File: config.mk
export PLATFORM = ihp-sg13g2
export DESIGN_NAME = pwm_audio_sched
export DESIGN_NICKNAME = d
export VERILOG_FILES = /design/src/rtl/pwm_audio_sched.sv
export SDC_FILE = /design/constraint.sdc
export NUM_CORES = 1
export LEC_CHECK = 0
export ABC_AREA = 1
export BUFFER_PORTS_ARGS = -buffer_cell sg13g2_buf_2
export CAP_MARGIN = 30
export CORE_MARGIN = 20
export CORE_UTILIZATION = 50
export DETAILED_ROUTE_END_ITERATION = 8
export PLACE_DENSITY = 0.82
export SETUP_SLACK_MARGIN = 0.05
export SYNTH_ARGS = -nofsm -noshare
export SYNTH_HDL_FRONTEND = slang
export SYNTH_SLANG_ARGS = --single-unit
File: constraint.sdc
create_clock -name clk_200mhz -period 2.1 [get_ports clk_200mhz]
set_input_delay 0.21 -clock clk_200mhz [delete_from_list [all_inputs] [get_ports clk_200mhz]]
set_output_delay 0.21 -clock clk_200mhz [all_outputs]
set_load 0.01 [all_outputs]
File: src/rtl/pwm_audio_sched.sv
// Sample scheduler for the 12-bit PWM audio generator: buffers signed PCM,
// primes, then pops one sample per PWM period with volume/mute applied.
module pwm_audio_sched #(
  parameter int PERIOD      = 4536,
  parameter int FIFO_DEPTH  = 16,
  parameter int PRIME_LEVEL = 8
) (
  input  logic                        clk_200mhz,
  input  logic                        rst,
  input  logic                        enable,
  input  logic [15:0]                 s_data,
  input  logic                        s_valid,
  output logic                        s_ready,
  input  logic [2:0]                  vol,
  input  logic                        mute,
  output logic [11:0]                 pwm_din,
  output logic                        sample_tick,
  output logic                        playing,
  output logic [15:0]                 underrun_cnt,
  output logic [$clog2(FIFO_DEPTH):0] fifo_level
);

  localparam int AW = $clog2(FIFO_DEPTH);
  localparam int LW = AW + 1;
  localparam int CW = $clog2(PERIOD);

  typedef enum logic [1:0] {IDLE, PRIME, PLAY} state_t;

  state_t         state;
  logic [CW-1:0]  counter;
  logic [15:0]    mem [FIFO_DEPTH];
  logic [AW-1:0]  wr_ptr;
  logic [AW-1:0]  rd_ptr;
  logic           flush;
  logic           push;
  logic           pop;
  logic [11:0]    shifted;
  logic [11:0]    conv;

  // Disabling in PLAY empties the FIFO on the tick edge; block pushes then.
  assign flush   = sample_tick & (state == PLAY) & ~enable;
  assign s_ready = ~rst & (fifo_level < LW'(FIFO_DEPTH)) & ~flush;
  assign push    = s_valid & s_ready;

  always_comb begin
    pop = 1'b0;
    if (sample_tick && enable && fifo_level != '0) begin
      if (state == PLAY)
        pop = 1'b1;
      else if (state == PRIME && fifo_level >= LW'(PRIME_LEVEL))
        pop = 1'b1;
    end
  end

  // Shifting by vol+4 and keeping 12 bits yields (x >>> vol)[15:4] directly.
  assign shifted = 12'($signed(mem[rd_ptr]) >>> ({1'b0, vol} + 4'd4));
  assign conv    = mute ? 12'h800 : {~shifted[11], shifted[10:0]};

  always_ff @(posedge clk_200mhz or posedge rst) begin
    if (rst) begin
      counter     <= '0;
      sample_tick <= 1'b0;
    end else begin
      counter     <= (counter == CW'(PERIOD - 1)) ? '0 : counter + 1'b1;
      sample_tick <= (counter == CW'(PERIOD - 2));
    end
  end

  always_ff @(posedge clk_200mhz) begin
    if (push)
      mem[wr_ptr] <= s_data;
  end

  always_ff @(posedge clk_200mhz or posedge rst) begin
    if (rst) begin
      wr_ptr     <= '0;
      rd_ptr     <= '0;
      fifo_level <= '0;
    end else if (flush) begin
      wr_ptr     <= '0;
      rd_ptr     <= '0;
      fifo_level <= '0;
    end else begin
      if (push)
        wr_ptr <= wr_ptr + 1'b1;
      if (pop)
        rd_ptr <= rd_ptr + 1'b1;
      fifo_level <= fifo_level + LW'(push) - LW'(pop);
    end
  end

  always_ff @(posedge clk_200mhz or posedge rst) begin
    if (rst) begin
      state        <= IDLE;
      pwm_din      <= 12'h800;
      playing      <= 1'b0;
      underrun_cnt <= '0;
    end else begin
      case (state)
        IDLE: begin
          if (enable)
            state <= PRIME;
        end
        PRIME: begin
          if (!enable) begin
            state <= IDLE;
          end else if (pop) begin
            state   <= PLAY;
            playing <= 1'b1;
            pwm_din <= conv;
          end
        end
        PLAY: begin
          if (sample_tick) begin
            if (!enable) begin
              state   <= IDLE;
              playing <= 1'b0;
              pwm_din <= 12'h800;
            end else if (pop) begin
              pwm_din <= conv;
            end else begin
              state   <= PRIME;
              playing <= 1'b0;
              pwm_din <= 12'h800;
              if (underrun_cnt != '1)
                underrun_cnt <= underrun_cnt + 1'b1;
            end
          end
        end
        default: state <= IDLE;
      endcase
    end
  end

endmodule
==> results of run 1 <==
## state kept, by name (all words and copies together), names as in the netlist
register / cells
counter: 13
rd_ptr: 4
playing: 1
mem: 192
fifo_level: 5
state: 2
underrun_cnt: 16
pwm_din: 12
sample_tick: 1
wr_ptr: 4
## report_power, final
part	switching (uW)	internal, uW	total [uW]
clock network	1380	2590	3980
registers	574	8720	9300
logic	1220	801	2020
total	3170	12100	15300
## metrics by stage
stage,hold WS (ns),worst slack [ns],cells
after floorplan,0.259,0.470,1676
after global placement,0.272,0.237,1791
after detailed placement,0.279,0.186,1791
after CTS,0.109,0.175,1833
after global routing,0.108,0.0468,1836
final,0.136,0.202,1836
## cell families after synthesis
family / after synthesis / share of synthesized area [%]
xor gates and xnor gates: 15 / 0.977
and+or+nand+nor: 745 / 26.6
other: 1 / 0.0326
buffers and inverters: 179 / 5.38
DFF: 250 / 54.9
AOI/OAI and AO/OA: 295 / 12.1
## worst min path at each step
stage	to	depth (start not counted)
global route	mem[4][8]$_DFFE_PP_	3
global placement	counter[0]$_DFF_PP0_	1
finish	mem[4][11]$_DFFE_PP_	3
CTS	mem[8][6]$_DFFE_PP_	3
detailed placement	mem[3][9]$_DFFE_PP_	2
floorplan	counter[0]$_DFF_PP0_	1
## cell usage in the layout (no fill, tap or decap), drive strengths merged
cell type and n:
nor2 96, nand2 459, buf 246, and3 1
nor3 31, xnor2 9, nand3b 1, dfrbpq 250
inv 93, tiehi 192, xor2 6, and2 2
a21oi 80, nor2b 21, a22oi 8, nor4 1
nand3 119, o21ai 207, nand4 2, nand2b 12
## synthesized netlist by cell type (2+ instances only)
library cell,count
and2_1,2
nand3_1,119
xor2_1,6
buf_4,3
nor3_2,6
a22oi_1,8
buf_1,67
nand4_1,2
buf_2,15
nor2b_1,21
o21ai_1,207
a21oi_1,80
nand2_2,31
nor3_1,25
inv_1,91
nand2_1,428
xnor2_1,9
nor2_2,2
nand2b_1,12
nor2_1,94
dfrbpq_1,250
inv_2,2
## final cells by class
type                            count  area, um2
Tie cell                          192       1390
Sequential cell                   250      12200
Multi-Input combinational cell   1055       8840
Inverter                           93        512
Fill cell                        2261      17500
Clock buffer                       42       1710
Timing Repair Buffer              204       1610
## routing by layer
| metal | share of wire (%) | global-route usage (%) |
|---|---|---|
| Metal2 | 49 | 22.8 |
| Metal4 | 5.6 | 0.222 |
| Metal5 | 0.047 | 0 |
| Metal3 | 45 | 15.1 |
## what timing repair did
action | CTS | global route
setup endpoints to repair | 0 | 30
resized for setup | 0 | 3
setup buffers | 0 | 3
hold buffers | 0 | 0
## critical path, cell delays in order (launching register included)
cell and delay (ns):
dfrbpq_1 0.28, inv_2 0.16, buf_1 0.16, nor2_1 0.16, buf_1 0.28, a21oi_1 0.14, nand2_1 0.13, nand3_1 0.14
nand2_1 0.06, nand2_1 0.07, nand3_1 0.06, nand2_1 0.05, nand2_1 0.04, nand2_1 0.06
==> summary.md, run 1 <==
| Metric | Value |
|---|---|
| DR DRC count | 0 |
| # rows | 55 |
| Overall power | 15300 uW |
| F_max | 0.527 GHz |
| CTS buffer count | 41 |
| Area Overhead vs Synth | 18.1% |
| CP startpoint kind | flop |
| GPL Wtd Cong | 0.470 |
| RR Startpoint | rd_ptr[2]$_DFFE_PP0P_ |
| Largest net degree at the start of global routing | 9 |
| Tightest Pin Transition | 0.384 ns |
| Metal2 wire length | 21900 um |
| PortBufs | 55 |
| Tap cells | 0 |
| Final Cycle Share | 90.4% |
| Hold path start | s_data[11] |
| Crit path kind | flop to flop |
| Setup TNS | 0 ns |
| Vias | 10800 |
| # setup viols final | 0 |
| Mapped Cells | 1485 |
| Yosys top cell by area | dfrbpq_1 |
| Die height | 251 um |
| Critical Path Start | rd_ptr[2]$_DFFE_PP0P_ |
| DRT iter0 DRCs | 638 |
| Remaining global-route overflow | 0 |
| Clk Latency, worst-skew pair | 0.30 ns |
| Status | complete, no violations |
| Flop-to-flop setup slack | 0.20 ns |
| Post-route ant nets | 0 |
| Final instance area | 26300 um2 |
| Worst-path clk slew | 0.03 ns |
| HP Class | primary input to flop |
| Metal3 WL post-DR | 20100 um |
| Metal4 WL post-DR | 2510 um |
| Max-slew violations | 0 |
| Dpl hpwl | 33700 um |
| Global-route wire length before repair | 69300 um |
| Clock Skews | 0.00805 ns |
| R2R cell count | 13 |
| Data required, critical path | 2.28 ns |
| Synth top area share | 54.9% |
| Die area | 63100 um2 |
| DRT Wirelength | 44600 um |
| Via/cell ratio | 5.90 |
| Max-fanout violation count | 0 |
| RSZ-0062 raised after global routing | no |
| Min Tclk post-route | 1.90 ns |
| Final Core Density | 60.1% |
| Final Hold Viols | 0 |
| Syn Area/Cell | 15.0 um2 |
| CTS max path bufs | 3 |
| Clk root buf | buf_8 |
| Crit path DAT | 2.07 ns |
| Placed cell areas | 24600 um2 |
| Vias in the first global route | 10400 |
| Initial antenna violation count | 0 |
| Core ar. | 43800 um2 |
| Crit end category | flop |
| Final nets | 1861 |
| Pre-Repair DR Iteration Count | 5 |
| Slew headroom | 84.7% |
| Worst-path fanout max | 8 |
| Main synth FF type | dfrbpq_1 |
| Wirelength per Cell | 24.3 um |
| VDD IR max | 15300 uV |
| CTS tree | built |
| Pwr/cell area | 581 nW/um2 |
| Synth area leaders | dfrbpq_1 55%, nand2_1 14%, o21ai_1 8.4% |
| H-tree depth | 3 |
| Layout cell share with drive strength beyond 1 | 8.28% |
| Die width | 251 um |
| Post-synthesis sequential area ratio | 54.9% |
| Max-Cap Viols | 0 |
| N_diodes | 0 |
| Critical Path End | pwm_din[8]$_DFFE_PP0P_ |
| Post-synthesis register bit count | 250 |
| Static Leak | 1.24 uW |
| Initial Util | 50.9% |
| Overall routing resource usage | 9.32% |
| Clock Sinks | 250 |
| Netlist Area Pre-Place | 22300 um2 |
| I/O pin cnt | 60 |
| Worst r2r dst | pwm_din[8]$_DFFE_PP0P_ |
| Yosys cell types | 27 |
| YS warnings | 1 |
Power figures use the tool's default switching activity.
==> inputs of run 2 (changes only) <==
--- a/config.mk
+++ b/config.mk
@@ -10,6 +10,7 @@
 export CAP_MARGIN = 30
 export CORE_MARGIN = 20
 export CORE_UTILIZATION = 50
+export CTS_CLUSTER_DIAMETER = 50
 export DETAILED_ROUTE_END_ITERATION = 8
 export PLACE_DENSITY = 0.82
 export SETUP_SLACK_MARGIN = 0.05
==> constraint.sdc (replaced) <==
create_clock -name clk_200mhz -period 2.1 [get_ports clk_200mhz]
set_input_delay 0.42 -clock clk_200mhz [delete_from_list [all_inputs] [get_ports clk_200mhz]]
set_output_delay 0.42 -clock clk_200mhz [all_outputs]
set_load 0.01 [all_outputs]
==> summary.md, run 2 (synthesis results as in run 1) <==
| Metric | Value |
|---|---|
| RR Startpoint | rd_ptr[2]$_DFFE_PP0P_ |
| Initial Util | 50.9% (unchanged) |
| DRT Wirelength | 46900 um (+5.2%) |
| Worst r2r dst | pwm_din[10]$_DFFE_PP0P_ |
| Setup TNS | 0 ns (unchanged) |
| Vias in the first global route | 10800 (+3.9%) |
| Global-route wire length before repair | 72900 um (+5.2%) |
| CP startpoint kind | flop |
| HP Class | flop to flop |
| Flop-to-flop setup slack | 0.20 ns (about the same) |
| Crit end category | flop |
| Area Overhead vs Synth | 21.6% |
| Slew headroom | 81.8% (-2.9 points) |
| Clock Skews | 0.00555 ns (-0.00249 ns) |
| Layout cell share with drive strength beyond 1 | 10.5% (+2.2 points) |
| VDD IR max | 26300 uV (+72%) |
| Final Cycle Share | 90.6% (+0.24 points) |
| Crit path kind | flop to flop |
| GPL Wtd Cong | 0.491 (+4.5%) |
| Tap cells | 0 (unchanged) |
| Max-slew violations | 0 (unchanged) |
| Initial antenna violation count | 0 (unchanged) |
| CTS max path bufs | 3 (unchanged) |
| I/O pin cnt | 60 (unchanged) |
| Pre-Repair DR Iteration Count | 4 (-1) |
| Dpl hpwl | 34800 um (+3.3%) |
| Pwr/cell area | 599 nW/um2 (+3.1%) |
| CTS tree | built |
| Hold path start | counter[0]$_DFF_PP0_ |
| Data required, critical path | 2.28 ns (about the same) |
| Cts hold-fix bufs | 0 (unchanged) |
| Die height | 251 um (unchanged) |
| Remaining global-route overflow | 0 (unchanged) |
| Max-fanout violation count | 0 (unchanged) |
| Hold path cells | 1 (-2) |
| RSZ-0062 raised after global routing | no |
| Clk Latency, worst-skew pair | 0.30 ns (about the same) |
| Final hold slack | 0.285 ns (+0.150 ns) |
| Clk root buf | buf_8 |
| Largest registers | mem: 192 flops, underrun_cnt: 16 flops, counter: 13 flops |
| # setup viols final | 0 (unchanged) |
| Static Leak | 1.21 uW (-2.2%) |
| Die width | 251 um (unchanged) |
| Commonest cells after routing, fill and taps aside | 428 x nand2_1, 250 x dfrbpq_1, 207 x o21ai_1 |
| Final Hold Viols | 0 (unchanged) |
| DR DRC count | 0 (unchanged) |
| Largest net degree at the start of global routing | 9 (unchanged) |
| Biggest register | mem |
| Wirelength per Cell | 25.0 um (+2.9%) |
| F_max | 0.526 GHz (-0.26%) |
| R2R cell count | 15 (+2) |
| Via/cell ratio | 5.90 (+0.13%) |
| N_diodes | 0 (unchanged) |
| Core ar. | 43800 um2 (unchanged) |
| Post-route ant nets | 0 (unchanged) |
| DRT iter0 DRCs | 682 (+6.9%) |
| CTS buffer count | 45 (+9.8%) |
| Max reg flops | 192 (unchanged) |
| Worst-path clk slew | 0.03 ns (about the same) |
| PortBufs | 55 (unchanged) |
| Min Tclk post-route | 1.90 ns (+0.00502 ns) |
| Clock Sinks | 250 (unchanged) |
| Overall routing resource usage | 9.80% (+0.48 points) |
| H-tree depth | 3 (unchanged) |
| Hold Path End | counter[0]$_DFF_PP0_ |
| Vias | 11100 (+2.4%) |
| Final nets | 1880 (+1.0%) |
| # rows | 55 (unchanged) |
| Max-Cap Viols | 0 (unchanged) |
| Worst-path fanout max | 8 (unchanged) |
| Die area | 63100 um2 (unchanged) |
| Tightest Pin Transition | 0.457 ns (+0.0728 ns) |
| Status | complete, no violations |
| Crit path DAT | 2.08 ns (about the same) |
| Commonest non-fill, non-tap cell in the layout | nand2_1 |
run 2: cell count changes in the layout (fill, tap and decap cells not counted):
cell | previous run | this run
buf_2 | 65 | 79
buf_1 | 137 | 126
buf_16 | 33 | 40
buf_4 | 2 | 9
inv_4 | 0 | 1
buf_8 | 9 | 19
inv_1 | 90 | 97
inv_2 | 3 | 9
run 2: metrics by stage:
stage	instance area (um2)	std cells	utilization, %	setup slack, ns	power [uW]
6_report	27100	1877	61.9	0.197	16200
5_1_grt	27100	1877	61.9	0.0373	16800
4_1_cts	27100	1871	61.7	0.132	16200
3_5_place_dp	24800	1803	56.6	0.211	11300
3_3_place_gp	24800	1803	56.6	0.262	11200
2_1_floorplan	23700	1676	-	0.454	10600
run 2: where the power goes:
part / internal, uW / switching [uW] / total [uW]
Sequential: 8720 / 592 / 9310
Clock: 3270 / 1560 / 4830
Combinational: 826 / 1270 / 2090
run 2: layout make-up:
class	count	area, um2
sequential	250	12200
timing repair buffer	219	1880
tie	192	1390
multi-input combinational	1055	8840
clock buffer	54	2140
fill	2201	16700
inverter	93	512
clock inverter	14	92.5
run 2: per-layer routing:
layer | vias up | wire length [um] | GRT usage, %
Metal5 | - | 35 | 0
Metal4 | 2 | 2350 | 0.188
Metal3 | 384 | 20700 | 15.7
Metal2 | 5079 | 23800 | 24.2
Metal1 | 5615 | - | -
run 2: how the worst max path moves through the flow:
stage                                            from                      endpoint  slack, ns  cells past startpoint
after global routing      underrun_cnt[1]$_DFFE_PP0P_  underrun_cnt[13]$_DFFE_PP0P_       0.04                     12
final                           rd_ptr[2]$_DFFE_PP0P_       pwm_din[10]$_DFFE_PP0P_       0.20                     15
after CTS                 underrun_cnt[1]$_DFFE_PP0P_  underrun_cnt[13]$_DFFE_PP0P_       0.13                     11
after global placement                         enable          mem[8][12]$_DFFE_PP_       0.26                      9
after floorplan                                enable          mem[5][10]$_DFFE_PP_       0.45                     10
after detailed placement  underrun_cnt[1]$_DFFE_PP0P_  underrun_cnt[13]$_DFFE_PP0P_       0.21                     11
run 2: timing repair:
| item | 4_1_cts | 5_1_grt |
|---|---|---|
| endpoints found under the setup margin | 0 | 20 |
| gates resized for setup | 0 | 3 |
| setup buffers | 0 | 6 |
run 2: critical path, stage by stage, from the launching register on:
cell and delay [ns]:
dfrbpq_1 0.29, buf_2 0.20, buf_1 0.19, buf_2 0.18, nand2_1 0.08, inv_1 0.04
a21oi_1 0.03, a21oi_1 0.09, nand3_1 0.20, nand3_1 0.11, nand3_1 0.12, nand2_1 0.06
nand2_1 0.05, nand2_1 0.04, nand2_1 0.06, nand2_1 0.05
==> inputs of run 3 (changes only) <==
--- a/config.mk
+++ b/config.mk
@@ -8,6 +8,7 @@
 export ABC_AREA = 1
 export BUFFER_PORTS_ARGS = -buffer_cell sg13g2_buf_2
 export CAP_MARGIN = 30
+export CORE_ASPECT_RATIO = 0.8
 export CORE_MARGIN = 20
 export CORE_UTILIZATION = 50
 export CTS_CLUSTER_DIAMETER = 50
==> summary.md, run 3 (synthesis results as in run 1) <==
| Metric | Value |
|---|---|
| Metal2 wire length | 22800 um (-4.2%) |
| Crit path kind | flop to flop |
| CTS max path bufs | 3 (unchanged) |
| H-tree depth | 3 (unchanged) |
| Seq. cell area | 12200 um2 (unchanged) |
| Worst-path fanout max | 8 (unchanged) |
| Slew headroom | 85.3% (+3.5 points) |
| RSZ-0062 raised after global routing | no |
| Vias in the first global route | 10700 (-1.6%) |
| Max-slew violations | 0 (unchanged) |
| Initial Util | 51.1% (+0.18 points) |
| Static Leak | 1.21 uW (about the same) |
| DR DRC count | 0 (unchanged) |
| Pre-Repair DR Iteration Count | 4 (unchanged) |
| Biggest register | mem |
| Pwr/cell area | 598 nW/um2 (-0.24%) |
| Largest delay contributor family on the critical path | simple AND/OR/NAND/NOR gates |
| Overall power | 16000 uW (-1.5%) |
| Final Hold Viols | 0 (unchanged) |
| Largest registers | mem: 192 flops, underrun_cnt: 16 flops, counter: 13 flops |
| Commonest non-fill, non-tap cell in the layout | nand2_1 |
| F_max | 0.542 GHz (+3.2%) |
| GPL Wtd Cong | 0.485 (-1.3%) |
| Final Core Density | 61.3% (-0.54 points) |
| Status | complete, no violations |
| Data required, critical path | 2.28 ns (about the same) |
| # rows | 49 (-11%) |
| Worst-path clk slew | 0.02 ns (about the same) |
| Dpl hpwl | 34800 um (about the same) |
| Final instance area | 26800 um2 (-1.2%) |
| Post-route ant nets | 0 (unchanged) |
| Clock Sinks | 250 (unchanged) |
| Finished Layout Cells | 1856 (-1.1%) |
| Slowest CP cell | buf_1 |
| Largest net degree at the start of global routing | 9 (unchanged) |
| Via/cell ratio | 5.85 (-0.89%) |
| CP startpoint kind | flop |
| Post-CTS setup buffer count | 0 (unchanged) |
| Die height | 229 um (-8.9%) |
| Remaining global-route overflow | 0 (unchanged) |
| CP bufs+invs | 3 (-1) |
| Layout cell share with drive strength beyond 1 | 9.27% (-1.2 points) |
| Post-CTS resize count | 0 (unchanged) |
| Core ar. | 43700 um2 (-0.36%) |
| DRT Wirelength | 46000 um (-2.0%) |
| Cell mode on critical path | nand3_1 |
| Worst-path cell chain | inv_1 -> buf_1 -> buf_1 -> nand2_1 -> nand3_1 -> nand2_1 -> nor2_1 -> nand2_1 -> nand3_1 -> nand3_1 -> nand3_1 -> nand3_1 -> nand2_1 |
| Fillers | 2233 (+1.5%) |
| # setup viols final | 0 (unchanged) |
| Clk root buf | buf_8 |
| Crit end category | flop |
| Final Cycle Share | 87.8% (-2.8 points) |
| DRT iter0 DRCs | 661 (-3.1%) |
| Min Tclk post-route | 1.84 ns (-0.0582 ns) |
| Wirelength per Cell | 24.8 um (-0.86%) |
| Setup TNS | 0 ns (unchanged) |
| Metal3 WL post-DR | 20700 um (+0.22%) |
| Area Overhead vs Synth | 20.1% |
| Placed cell areas | 24700 um2 (-0.61%) |
| Max reg flops | 192 (unchanged) |
| Commonest cells after routing, fill and taps aside | 428 x nand2_1, 250 x dfrbpq_1, 207 x o21ai_1 |
| Metal4 WL post-DR | 2180 um (-7.2%) |
| Max-fanout violation count | 0 (unchanged) |
| Tightest Pin Transition | 0.369 ns (-0.0880 ns) |
| Crit path DAT | 2.02 ns (-0.06 ns) |
| Die width | 276 um (+9.9%) |
| CTS buffer count | 42 (-6.7%) |
| HP Class | flop to flop |
| Initial antenna violation count | 0 (unchanged) |
| Clock Skews | 0.00978 ns (+0.00422 ns) |
| CTS tree | built |
| Max-Cap Viols | 0 (unchanged) |
| Dpl cells | 1797 (-0.33%) |
| I/O pin cnt | 60 (unchanged) |
| Area occupied by multi-input gates | 8840 um2 (about the same) |
| Final nets | 1867 (-0.69%) |
| Global-route wire length before repair | 71600 um (-1.8%) |
| PortBufs | 55 (unchanged) |
| Max stage delay on crit path | 0.20 ns (-0.09 ns) |
| Overall routing resource usage | 9.50% (-0.30 points) |
| Tap cells | 0 (unchanged) |
| Vias | 10900 (-2.0%) |
| Cts hold-fix bufs | 0 (unchanged) |
| VDD IR max | 16400 uV (-38%) |
| N_diodes | 0 (unchanged) |
| Clk Latency, worst-skew pair | 0.31 ns (about the same) |
| Die area | 63200 um2 (+0.17%) |
run 3: cell types whose count changed in the layout (fill, tap and decap cells not counted):
| cell | change |
|---|---|
| buf_8 | -8 |
| buf_2 | -7 |
| buf_1 | +6 |
| buf_4 | -5 |
| inv_1 | -3 |
| inv_2 | -3 |
| inv_4 | -1 |
| nor2_1 | +1 |
| nor2_2 | -1 |
run 3: path summary, 6_finish.rpt:
kind	from	to	slack, ns	cells past startpoint
worst max-delay path	rd_ptr[2]$_DFFE_PP0P_	pwm_din[2]$_DFFE_PP0P_	0.26	13
worst min-delay path	mem[0][12]$_DFFE_PP_	mem[0][12]$_DFFE_PP_	0.29	2
worst max register to register	rd_ptr[2]$_DFFE_PP0P_	pwm_din[2]$_DFFE_PP0P_	0.26	13
worst min register to register	mem[0][12]$_DFFE_PP_	mem[0][12]$_DFFE_PP_	0.29	2
max in group asynchronous	rst	pwm_din[2]$_DFFE_PP0P_	1.02	4
min in group asynchronous	rst	pwm_din[10]$_DFFE_PP0P_	0.51	2
run 3: stage by stage:
step / hold slack, ns / setup WS [ns]
detailed placement: 0.281 / 0.167
CTS: 0.289 / 0.271
floorplan: 0.259 / 0.454
finish: 0.288 / 0.255
global route: 0.292 / 0.0553
global placement: 0.270 / 0.212
run 3: report_power, final:
group          switching, uW  internal, uW
registers                599          8720
clock network           1490          3120
logic                   1260           806
total                   3350         12600
run 3: worst reg2reg max path, delay by kind of cell, from the launching register on:
family / cells / stage delay, ns
and+or+nand+nor: 10 / 1.05
DFF: 1 / 0.18
buffers and inverters: 3 / 0.50
run 3: metal layers:
layer,vias to the layer above,share of wire [%],global-route usage (%)
Metal1,5565,-,-
Metal2,4923,50,22.8
Metal3,364,45,15.5
Metal4,7,4.7,0.319
Metal5,-,0.51,0.173
run 3: cell type report:
type	instances	area share, %
flip-flops and latches	250	45.7
multi-input cells	1055	33.0
clock buffers	50	7.66
repair buffers	209	6.32
tie cells	192	5.20
inverters	93	1.90
clock inverters	7	0.169
